**src/rtl/dnn_pkg.sv**
```systemverilog
`default_nettype none
// ============================================================================
// Module   : dnn_pkg
// Brief    : Shared pixel type and window geometry for the DNN stream blocks.
// Revision : 1.0
// ============================================================================
package dnn_pkg;
    localparam int DATA_W = 16;
    typedef logic signed [DATA_W-1:0] pixel_t;
    localparam int WIN_K  = 3;
    localparam int WIN_N  = WIN_K * WIN_K;
endpackage
`default_nettype wire

```
**src/rtl/window_gen_3x3_line_buffer.sv**
```systemverilog
`default_nettype none
// ============================================================================
// Module   : line_buffer
// Brief    : One-row pixel store, shared read/write address, read-old-data.
// Revision : 1.0
// ============================================================================
module line_buffer
    import dnn_pkg::*;
#(
    parameter int DEPTH  = 28,
    parameter int DATA_W = 16,
    localparam int AW    = (DEPTH > 1) ? $clog2(DEPTH) : 1
) (
    input  logic              clk,
    input  logic              we,
    input  logic [AW-1:0]     addr,
    input  logic [DATA_W-1:0] wdata,
    output logic [DATA_W-1:0] rdata
);

    // Contents are never observed before being overwritten, so no reset.
    logic [DATA_W-1:0] r_mem [DEPTH];

    always_ff @(posedge clk) begin
        if (we) begin
            r_mem[addr] <= wdata;
        end
    end

    assign rdata = r_mem[addr];

endmodule
`default_nettype wire

```
**src/rtl/window_gen_3x3.sv**
```systemverilog
`default_nettype none
// ============================================================================
// Module   : window_gen_3x3
// Brief    : Streaming 3x3 sliding-window generator feeding max-pooling.
//            Define WINDOW_STRIDE2_EN to emit only stride-2 windows.
// Revision : 1.0
// ============================================================================
module window_gen_3x3 #(
    parameter int DATA_W = dnn_pkg::DATA_W,
    parameter int IMG_W  = 28,
    parameter int IMG_H  = 28
) (
    input  logic                     clk,
    input  logic                     rst_n,
    input  logic                     valid_in,
    input  logic                     frame_start,
    input  logic signed [DATA_W-1:0] pixel_in,
    output logic signed [DATA_W-1:0] data_out0,
    output logic signed [DATA_W-1:0] data_out1,
    output logic signed [DATA_W-1:0] data_out2,
    output logic signed [DATA_W-1:0] data_out3,
    output logic signed [DATA_W-1:0] data_out4,
    output logic signed [DATA_W-1:0] data_out5,
    output logic signed [DATA_W-1:0] data_out6,
    output logic signed [DATA_W-1:0] data_out7,
    output logic signed [DATA_W-1:0] data_out8,
    output logic                     valid_out,
    output logic                     frame_done
);
    import dnn_pkg::*;

    localparam int CW = $clog2(IMG_W);
    localparam int RW = $clog2(IMG_H);
`ifdef WINDOW_STRIDE2_EN
    localparam int LAST_R = ((IMG_H - 1) / 2) * 2;
    localparam int LAST_C = ((IMG_W - 1) / 2) * 2;
`else
    localparam int LAST_R = IMG_H - 1;
    localparam int LAST_C = IMG_W - 1;
`endif

    logic [CW-1:0]     r_col;
    logic [RW-1:0]     r_row;
    logic [CW-1:0]     w_col;
    logic [RW-1:0]     w_row;
    logic              w_emit;
    logic              w_last;
    logic [DATA_W-1:0] w_lb0_q;
    logic [DATA_W-1:0] w_lb1_q;
    logic [DATA_W-1:0] r_win     [WIN_N];
    logic [DATA_W-1:0] w_win_nxt [WIN_N];
    logic [DATA_W-1:0] r_out     [WIN_N];

    // frame_start forces the current pixel to (0,0) whatever the counters say.
    assign w_col = frame_start ? '0 : r_col;
    assign w_row = frame_start ? '0 : r_row;

    always_comb begin
        w_emit = valid_in && (w_row >= RW'(2)) && (w_col >= CW'(2));
`ifdef WINDOW_STRIDE2_EN
        w_emit = w_emit && !w_row[0] && !w_col[0];
`endif
        w_last = (w_row == RW'(LAST_R)) && (w_col == CW'(LAST_C));
    end

    line_buffer #(.DEPTH(IMG_W), .DATA_W(DATA_W)) u_lb0 (
        .clk   (clk),
        .we    (valid_in),
        .addr  (w_col),
        .wdata (pixel_in),
        .rdata (w_lb0_q)
    );

    line_buffer #(.DEPTH(IMG_W), .DATA_W(DATA_W)) u_lb1 (
        .clk   (clk),
        .we    (valid_in),
        .addr  (w_col),
        .wdata (w_lb0_q),
        .rdata (w_lb1_q)
    );

    // Shift window left; right column is {two rows up, one row up, current}.
    always_comb begin
        for (int k = 0; k < WIN_K; k++) begin
            w_win_nxt[k*WIN_K]     = r_win[k*WIN_K + 1];
            w_win_nxt[k*WIN_K + 1] = r_win[k*WIN_K + 2];
        end
        w_win_nxt[2] = w_lb1_q;
        w_win_nxt[5] = w_lb0_q;
        w_win_nxt[8] = pixel_in;
    end

    always_ff @(posedge clk or negedge rst_n) begin
        if (!rst_n) begin
            r_col      <= '0;
            r_row      <= '0;
            valid_out  <= 1'b0;
            frame_done <= 1'b0;
            for (int k = 0; k < WIN_N; k++) begin
                r_win[k] <= '0;
                r_out[k] <= '0;
            end
        end else begin
            valid_out  <= w_emit;
            frame_done <= w_emit && w_last;
            if (valid_in) begin
                r_win <= w_win_nxt;
                if (w_emit) begin
                    r_out <= w_win_nxt;
                end
                if (w_col == CW'(IMG_W - 1)) begin
                    r_col <= '0;
                    r_row <= (w_row == RW'(IMG_H - 1)) ? '0 : w_row + RW'(1);
                end else begin
                    r_col <= w_col + CW'(1);
                    r_row <= w_row;
                end
            end
        end
    end

    assign data_out0 = r_out[0];
    assign data_out1 = r_out[1];
    assign data_out2 = r_out[2];
    assign data_out3 = r_out[3];
    assign data_out4 = r_out[4];
    assign data_out5 = r_out[5];
    assign data_out6 = r_out[6];
    assign data_out7 = r_out[7];
    assign data_out8 = r_out[8];

endmodule
`default_nettype wire

```
**config.mk**
```make
export PLATFORM = ihp-sg13g2
export DESIGN_NAME = window_gen_3x3
export DESIGN_NICKNAME = d
export VERILOG_FILES = /design/src/rtl/dnn_pkg.sv /design/src/rtl/window_gen_3x3_line_buffer.sv /design/src/rtl/window_gen_3x3.sv
export SDC_FILE = /design/constraint.sdc
export NUM_CORES = 1
export LEC_CHECK = 0
export CAP_MARGIN = 10
export CORE_MARGIN = 20
export CORE_UTILIZATION = 40
export DETAILED_ROUTE_END_ITERATION = 7
export DONT_BUFFER_PORTS = 1
export HOLD_SLACK_MARGIN = 0.1
export SYNTH_ARGS = -nofsm -noshare
export SYNTH_HDL_FRONTEND = slang
export SYNTH_SLANG_ARGS = --single-unit
export TNS_END_PERCENT = 30
```
**constraint.sdc**
```tcl
create_clock -name clk -period 1.62 [get_ports clk]
set_clock_uncertainty 0.2 [all_clocks]
set_input_delay 0.486 -clock clk [delete_from_list [all_inputs] [get_ports clk]]
set_output_delay 0.486 -clock clk [all_outputs]
set_load 0.1 [all_outputs]
```
==> impl_metrics.ini, run 1 <==
[sta]
max_freq_mhz = 486.1
slew_headroom = 0.8017
final-hold-violation-count = 0
timing.final.ws_setup_ns = -0.4372
timing.hold.ws_ns = 0.01964
setup_viol = 1065
fin_crit_ns = 2.057
rsz0062_at_grt = yes
drv_slew = 0
post-route-period-util = 1.270
fin_tns_setup_ns = -220.44
drv_fanout = 4
worst_slew_pin_slew_ns = 0.4973

[floorplan]
dieArea_mm2 = 0.2895
rows = 131
core_mm2 = 0.2465
taps = 0
die_w_um = 538.0
floorplan.initialDensity = 0.4025
fp.dieH_um = 538.0
io_pins = 166

[clock_network]
htree_levels = 5
path_clk_slew_ns = 0.02
cts_buffers = 193
cts_sinks = 1148
cts_tree = done
cts_root_buf = buf_16
clock_latency_ns = 0.43
clock_path_buffers = 4

[final_layout]
area_growth_pct = 26.78
nets = 6488
fin_cells = 6483
fillCellCount = 12961
final_cell_mix = dfrbpq_1 (1145), tiehi (896), mux2_1 (708)
layout-drive-gt1-share = 0.1606
mostFrequentLayoutCell = dfrbpq_1
diodes = 0

[power_and_ir_drop]
p_per_area_mw_per_mm2 = 794.9
peakVddDrop_uv = 23040
p_leak_uw = 8.648

[setup_path]
crit_type = reg2reg
start_kind = flip-flop
required_ns = 1.71
critPathCaptureType = flip-flop
cp_max_fo = 7
critPathArrivalTime_ns = 2.15

[logic_synthesis]
yosysTopAreaCell = dfrbpq_1
synth_cell_type_count = 40
synth_top_area_frac = 0.5669
synth_area_leaders = dfrbpq_1 (57%), mux2_1 (13%), buf_8 (4.6%)
ys_seq_elements = 1148
syn_area_per_cell_um2 = 21.64
ys_warn_count = 1
synth.cell_area_mm2 = 0.09922
netlist_instances = 4585
yosysSeqAreaShare = 0.5669

[grt]
gr-total-overflow = 0
grt_pass1_wl_mm = 328.7
first_global_vias = 40584
grt_max_degree = 220
grt.total_usage = 0.09908
antenna_found_initial = 6

[drt]
drtAntennaViolNets = 0
drt-total-wl_mm = 234.9
wl_per_cell_um = 36.23
viasPerCell = 6.215
drt_first_pass_iters = 5
via_count = 40289
drc = 0
first_iter_violations = 2506

[place]
gp_congestion = 0.4762
port_buffers = 0
dp_hpwl_mm = 167.5
dp.cells = 5972

[outcome]
violations = fanout limit, setup timing
status = complete, but fails checks

[job]
cap_viol_max_count = 0

[hold_path]
worstHoldPathType = in2async
==> metrics by stage <==
stage | util | worst slack (ns) | cell area, µm² | total power (µW)
finish | 0.5103 | -0.4372 | 125800 | 99990
global route | 0.5103 | -0.6355 | 125800 | 102900
CTS | 0.5042 | -0.4889 | 124300 | 99550
detailed placement | 0.4517 | -1.043 | 111300 | 70800
global placement | 0.4517 | -1.022 | 111300 | 70430
floorplan | - | -0.09385 | 106300 | 65310
==> where the power goes <==
group	internal [µW]	switching [µW]
Sequential	47000	6640
Combinational	8910	9610
Clock	18800	9090
==> synth_stat cells (all sizes together) <==
library cell,n
a21o,25
a21oi,444
a221oi,100
a22oi,196
and2,120
and3,15
and4,16
buf,515
dfrbpq,1148
inv,91
mux2,708
mux4,33
nand2,332
nand2b,45
nand3,30
nand3b,9
nand4,11
nor2,302
nor2b,32
nor3,8
nor4,10
o21ai,376
or2,13
or3,4
tiehi,1
xnor2,1
==> state kept, by name, summed over array words and instances (netlist names) <==
| register | cells |
|---|---|
| data_out0 | 16 |
| data_out1 | 16 |
| data_out2 | 16 |
| data_out3 | 16 |
| data_out4 | 16 |
| data_out5 | 16 |
| data_out6 | 16 |
| data_out7 | 16 |
| data_out8 | 16 |
| frame_done | 1 |
| r_col | 5 |
| r_row | 5 |
| r_win | 96 |
| u_lb0.r_mem | 448 |
| u_lb1.r_mem | 448 |
| valid_out | 1 |
==> cell families after synthesis <==
family          Yosys count  synth area share
simple gates            947           0.07902
xor+xnor                  1         0.0001463
flops                  1148            0.5669
other cells               1        0.00007315
compound gates         1141            0.1162
mux                     741            0.1422
buf+inv                 606           0.09554
==> what timing repair did <==
action | 4_1_cts | 5_1_grt
pin swaps | 40 | 29
endpoints found under the setup margin | 1194 | 1205
gates resized for setup | 83 | 75
gates cloned | 0 | 0
setup buffers | 17 | 30
hold endpoints to repair | 664 | 28
hold buffers | 173 | 4
==> worst max-delay path: stages, from the launching register on <==
cell	delay, ns
dfrbpq_1	0.23
buf_2	0.14
buf_4	0.15
buf_4	0.17
buf_2	0.15
a21oi_1	0.08
a221oi_1	0.42
and4_1	0.31
a21oi_1	0.08
==> routing by layer <==
layer   wire, µm  track usage  vias up  share of wire
Metal5       408            0        -         0.0017
Metal2    117700       0.2345    19069           0.50
Metal4      9772     0.002803       42          0.042
Metal3    107000       0.1653     1215           0.46
Metal1         -            -    19963              -
==> area by class of cell <==
type	instances	area (µm²)	area share
repair buffers	1308	19300	0.1534
inverters	91	508.0	0.004039
flip-flops and latches	1148	56240	0.4471
multi-input cells	2830	33740	0.2682
tie cells	896	6503	0.05170
clock inverters	1	10.89	0.00008654
clock buffers	209	9480	0.07537
==> final timing paths <==
kind                                      startpoint                         to  slack, ns  cells after the start
max in group asynchronous                      rst_n   data_out8[7]$_DFFE_PN0P_       0.20                      3
setup reg to reg                r_col[0]$_DFFE_PN0P_     r_win[111]$_DFFE_PN0P_      -0.44                      8
hold reg to reg            data_out5[10]$_DFFE_PN0P_  data_out5[10]$_DFFE_PN0P_       0.10                      2
min in group clk           data_out5[10]$_DFFE_PN0P_  data_out5[10]$_DFFE_PN0P_       0.10                      2
setup / recovery                r_col[0]$_DFFE_PN0P_     r_win[111]$_DFFE_PN0P_      -0.44                      8
hold / removal                                 rst_n      r_win[17]$_DFFE_PN0P_       0.02                      0
No activity file was read; power rests on OpenSTA's default activity.
==> run 2: changes to the inputs <==
SETUP_SLACK_MARGIN = 0.02   (was not set)
==> run 2 against run 1 <==
  * The flow still finishes with violations (fanout limit, setup timing)
  * Worst hold slack better by 0.013 ns
  * First-iteration DRC count up 10%
  * Maximum frequency up 1.0%
  * Worst setup slack better by 0.020 ns
  * Register-to-register slack better by 0.08 ns
  * Critical path depth down 2
  * Total power up 2.6%
  * Clock power about the same
  * Final cell count up 1.0%
  * Non-clock buffer count up 66
  * Flip-flop and latch count unchanged
  * Routed wire length up 2.1%
  * Critical endpoint is now u_lb0.r_mem[12][1]$_DFFE_PP_
==> impl_metrics.ini, run 2 (synthesis gave the netlist of run 1 again) <==
[outcome]
status = complete, but fails checks
violations = fanout limit, setup timing

[floorplan]
dieArea_mm2 = 0.2895
fp.dieH_um = 538.0
taps = 0
rows = 131
io_pins = 166
floorplan.initialDensity = 0.4025
die_w_um = 538.0
core_mm2 = 0.2465

[final_layout]
fillCellCount = 12515
nets = 6554
layout-drive-gt1-share = 0.1962
mostFrequentLayoutCell = dfrbpq_1
stdcell_area_mm2 = 0.1308
top_regs = u_lb0.r_mem x448, u_lb1.r_mem x448, r_win x96
area_growth_pct = 31.79
final_cell_mix = dfrbpq_1 (1145), tiehi (896), mux2_1 (708)

[grt]
first_global_vias = 41030
antenna_found_initial = 6
gr-total-overflow = 0
grt_max_degree = 245
grt.total_usage = 0.1009
grt_pass1_wl_mm = 335.3

[clock_network]
cts_buffers = 193
clock_path_buffers = 4
clock_latency_ns = 0.42
htree_levels = 5
path_clk_slew_ns = 0.02
cts_root_buf = buf_16
cts_sinks = 1148
cts_tree = done

[setup_path]
slowest_delay_ns = 0.41
crit_type = in2reg
path_common_cell = buf_1
cp_max_fo = 8
critPathCaptureType = flip-flop
critical_path.top_delay_family = buffers and inverters
required_ns = 1.72
slowest_stage = dlygate4sd3_1
cp_num_buf_inv = 5
start_kind = primary input
crit_chain = dlygate4sd3_1 > buf_1 > buf_1 > buf_1 > buf_1 > mux2_1
critPathArrivalTime_ns = 2.14

[drt]
drt_first_pass_iters = 5
drt-total-wl_mm = 239.7
wl_metal4_mm = 11.03
drtAntennaViolNets = 0
metal3_length_mm = 108.9
drc = 0
first_iter_violations = 2766
wl_metal2_mm = 119.4
wl_per_cell_um = 36.60
viasPerCell = 6.253
via_count = 40958

[power_and_ir_drop]
total_power_uw = 102600
internal_power_uw = 76550
clockPowerShare = 0.271
p_seq_frac = 0.523
switching_share = 0.2540
peakVddDrop_uv = 17560
p_comb_frac = 0.206
p_per_area_mw_per_mm2 = 784.7
p_leak_uw = 8.499
switching_power_uw = 26060

[sta]
final-hold-violation-count = 0
fin_crit_ns = 2.037
rsz0062_at_grt = yes
drv_slew = 0
setup_viol = 1077
post-route-period-util = 1.257
max_freq_mhz = 491.0
timing.final.ws_setup_ns = -0.4168
slew_headroom = 0.7949
drv_fanout = 1
worst_slew_pin_slew_ns = 0.5142

[place]
dp_hpwl_mm = 165.5
gp_congestion = 0.4715
port_buffers = 0
place_area_mm2 = 0.1107

[hold_path]
worstHoldPathType = in2async

[job]
cap_viol_max_count = 0
run 2: cell types whose count changed in the layout (fill, tap and decap cells not counted), moves of 3 or more:
| cell | previous run | this run |
|---|---|---|
| a21oi_2 | 63 | 195 |
| a21oi_1 | 381 | 249 |
| nand2_1 | 317 | 294 |
| nand2_2 | 15 | 38 |
| nor2_1 | 282 | 256 |
| buf_4 | 137 | 96 |
| nor2_2 | 20 | 46 |
| buf_16 | 272 | 364 |
| dlygate4sd2_1 | 3 | 0 |
| buf_2 | 224 | 219 |
| buf_1 | 438 | 426 |
| buf_8 | 271 | 281 |
| dlygate4sd3_1 | 172 | 197 |
run 2: path summary, 6_finish.rpt:
kind                       slack [ns]  cells past startpoint                        start                           end
setup / recovery                -0.42                      6                  pixel_in[1]  u_lb0.r_mem[12][1]$_DFFE_PP_
hold / removal                   0.03                      0                        rst_n      data_out7[8]$_DFFE_PN0P_
min in group clk                 0.09                      2  u_lb1.r_mem[4][1]$_DFFE_PP_   u_lb1.r_mem[4][1]$_DFFE_PP_
hold reg to reg                  0.09                      2  u_lb1.r_mem[4][1]$_DFFE_PP_   u_lb1.r_mem[4][1]$_DFFE_PP_
setup reg to reg                -0.36                     14         r_col[1]$_DFFE_PN0P_  u_lb0.r_mem[21][2]$_DFFE_PP_
max in group asynchronous        0.54                      2                        rst_n          r_win[5]$_DFFE_PN0P_
run 2: per-layer routing:
metal | part of all wire | vias up | track usage
Metal2 | 0.50 | 19456 | 0.2399
Metal1 | - | 20120 | -
Metal5 | 0.0017 | - | 0
Metal3 | 0.45 | 1342 | 0.1683
Metal4 | 0.046 | 40 | 0.001907
run 2: repair_timing:
item,4_1_cts,5_1_grt
endpoints found under the hold margin,634,0
setup buffers,80,57
pin swaps,146,163
hold buffers,198,0
resized for setup,378,275
endpoints found under the setup margin,1228,1235
run 2: cell type report:
type | count | area (µm²) | area share
flip-flops and latches | 1148 | 56240 | 0.4301
multi-input cells | 2830 | 34660 | 0.2650
repair buffers | 1374 | 23350 | 0.1785
clock buffers | 209 | 9480 | 0.07250
tie cells | 896 | 6503 | 0.04973
inverters | 91 | 515.3 | 0.003941
clock inverters | 1 | 10.89 | 0.00008325
diodes | 1 | 5.443 | 0.00004163
run 2: per-stage QoR:
stage | utilization | setup slack [ns] | setup TNS [ns] | hold WS, ns | instances
after floorplan | - | -0.09385 | -12.51 | 0.06008 | 5480
after global placement | 0.4489 | -0.9065 | -732.18 | 0.06938 | 5937
after detailed placement | 0.4489 | -0.9428 | -795.42 | 0.07311 | 5938
after CTS | 0.5175 | -0.4163 | -279.67 | 0.1004 | 6421
after global routing | 0.5305 | -0.6199 | -452.96 | 0.1057 | 6550
final | 0.5305 | -0.4168 | -218.59 | 0.03300 | 6550
run 2: power by group through the flow:
| stage | Sequential, µW | Combinational, µW | Clock (µW) |
|---|---|---|---|
| floorplan | 54700 | 10700 | 0 |
| global placement | 53800 | 16500 | 0 |
| detailed placement | 54000 | 16700 | 0 |
| CTS | 53700 | 19700 | 27800 |
| global route | 54200 | 22400 | 28900 |
| finish | 53700 | 21100 | 27800 |
run 2: worst reg2reg max path, stage by stage (launching register included):
cell and delay (ns):
dfrbpq_2 0.22, buf_16 0.11, buf_16 0.08, buf_16 0.07, nor2b_2 0.08, buf_8 0.13, buf_8 0.08, nand3_1 0.13
buf_8 0.14, buf_1 0.08, nor2_2 0.13, buf_4 0.17, buf_2 0.12, nand2_1 0.07, o21ai_1 0.05
==> run 3: changes to the inputs <==
SKIP_CTS_REPAIR_TIMING = 1   (was not set)
==> run 3 against run 2 <==
  * Global-route usage decreased by 0.44 points
  * Clock power barely moved
  * The flow still finishes with violations (fanout limit, setup timing)
  * Highest routed layer unchanged
  * Largest power group unchanged
  * Utilization shrank 2.9 points
==> impl_metrics.ini, run 3 (synthesis gave the netlist of run 1 again) <==
[clock_network]
path_clk_slew_ns = 0.03
cts_sinks = 1148
htree_levels = 5
cts_buffers = 193
cts_root_buf = buf_16
clock_latency_ns = 0.42
clock_path_buffers = 4
cts_tree = done

[power_and_ir_drop]
internal_power_uw = 74450
p_per_area_mw_per_mm2 = 806.8
peakVddDrop_uv = 21560
switching_share = 0.2531
p_leak_uw = 8.751
p_comb_frac = 0.183
p_seq_frac = 0.538
switching_power_uw = 25230
clockPowerShare = 0.279

[drt]
viasPerCell = 6.236
first_iter_violations = 2616
drc = 0
drt_first_pass_iters = 5
via_count = 38944
drtAntennaViolNets = 0
wl_per_cell_um = 36.13
drt-total-wl_mm = 225.6

[floorplan]
floorplan.initialDensity = 0.4025
taps = 0
dieArea_mm2 = 0.2895
fp.dieH_um = 538.0
rows = 131
io_pins = 166
die_w_um = 538.0
core_mm2 = 0.2465

[sta]
fin_crit_ns = 1.986
rsz0062_at_grt = yes
max_freq_mhz = 503.6
timing.final.ws_setup_ns = -0.3657
drv_slew = 0
timing.hold.ws_ns = 0.02984
slew_headroom = 0.6450
final-hold-violation-count = 0
worst_slew_pin_slew_ns = 0.8901
setup_viol = 1051
drv_fanout = 22
post-route-period-util = 1.226

[final_layout]
top_regs = u_lb0.r_mem x448, u_lb1.r_mem x448, r_win x96
utilization = 0.5013
fin_cells = 6245
mostFrequentLayoutCell = dfrbpq_1
nets = 6249
final_cell_mix = dfrbpq_1 (1146), tiehi (896), mux2_1 (708)
layout-drive-gt1-share = 0.1709
area_growth_pct = 24.54

[grt]
grt_pass1_wl_mm = 320.3
grt.total_usage = 0.09648
first_global_vias = 39480
grt_max_degree = 253
antenna_found_initial = 4
gr-total-overflow = 0

[setup_path]
cp_max_fo = 8
critPathCaptureType = flip-flop
crit_start = r_col[0]$_DFFE_PN0P_
rr_endpoint = r_win[49]$_DFFE_PN0P_
start_kind = flip-flop
timing.rr.start = r_col[0]$_DFFE_PN0P_
cp-endpoint = r_win[49]$_DFFE_PN0P_
required_ns = 1.72
crit_type = reg2reg
rrSetupSlack_ns = -0.37
critPathArrivalTime_ns = 2.09
worst_r2r_path_depth = 12

[place]
port_buffers = 0
dp_slack_ns = -0.9428
gp_congestion = 0.4715
dp.cells = 5938
dp_hpwl_mm = 165.5

[hold_path]
worstHoldPathType = in2async

[job]
cap_viol_max_count = 0

[outcome]
status = complete, but fails checks
violations = fanout limit, setup timing
-- run 3: cell type report --
cell class                 count  area [µm²]
antenna                        1       5.443
clock buffer                 209        9480
clock inverter                 1       10.89
fill                       13089      122900
inverter                      91       515.3
multi-input combinational   2830       33820
sequential                  1148       56240
tie                          896        6503
timing repair buffer        1069       16990
-- run 3: power groups by stage --
stage / Combinational (µW) / Sequential (µW) / Clock (µW)
floorplan: 10700 / 54700 / 0
global placement: 16500 / 53800 / 0
detailed placement: 16700 / 54000 / 0
CTS: 16800 / 53700 / 27800
global route: 19600 / 54200 / 28900
finish: 18300 / 53600 / 27800
-- run 3: how the worst min path moves through the flow --
stage / startpoint / end / cells past startpoint
floorplan: u_lb1.r_mem[10][4]$_DFFE_PP_ / u_lb1.r_mem[10][4]$_DFFE_PP_ / 2
global placement: u_lb1.r_mem[10][10]$_DFFE_PP_ / u_lb1.r_mem[10][10]$_DFFE_PP_ / 2
detailed placement: u_lb1.r_mem[6][12]$_DFFE_PP_ / u_lb1.r_mem[6][12]$_DFFE_PP_ / 2
CTS: pixel_in[8] / u_lb0.r_mem[20][8]$_DFFE_PP_ / 2
global route: u_lb1.r_mem[15][5]$_DFFE_PP_ / u_lb1.r_mem[15][5]$_DFFE_PP_ / 2
finish: rst_n / data_out7[8]$_DFFE_PN0P_ / 0
-- run 3: critical path, cell delays in order (launching register included) --
cell      delay, ns
dfrbpq_1       0.22
buf_8          0.13
buf_8          0.09
buf_2          0.10
buf_1          0.12
a21oi_1        0.08
a221oi_1       0.10
nor4_2         0.16
buf_2          0.14
buf_1          0.08
nand4_1        0.19
buf_4          0.14
mux2_1         0.11
-- run 3: metal layers --
layer   GRT usage  part of all wire  vias to the layer above  wire length (µm)
Metal5          0            0.0011                        -               250
Metal4   0.001508             0.035                       32              7911
Metal3     0.1628              0.46                     1056            103600
Metal2     0.2273              0.50                    18377            113900
Metal1          -                 -                    19479                 -
-- run 3: metrics by stage --
step | total power [µW] | setup TNS [ns] | area [µm²]
floorplan | 65400 | -12.51 | 106500
global placement | 70290 | -732.18 | 110600
detailed placement | 70640 | -795.42 | 110700
CTS | 98300 | -353.32 | 120100
global route | 102600 | -437.23 | 123600
finish | 99700 | -202.58 | 123600
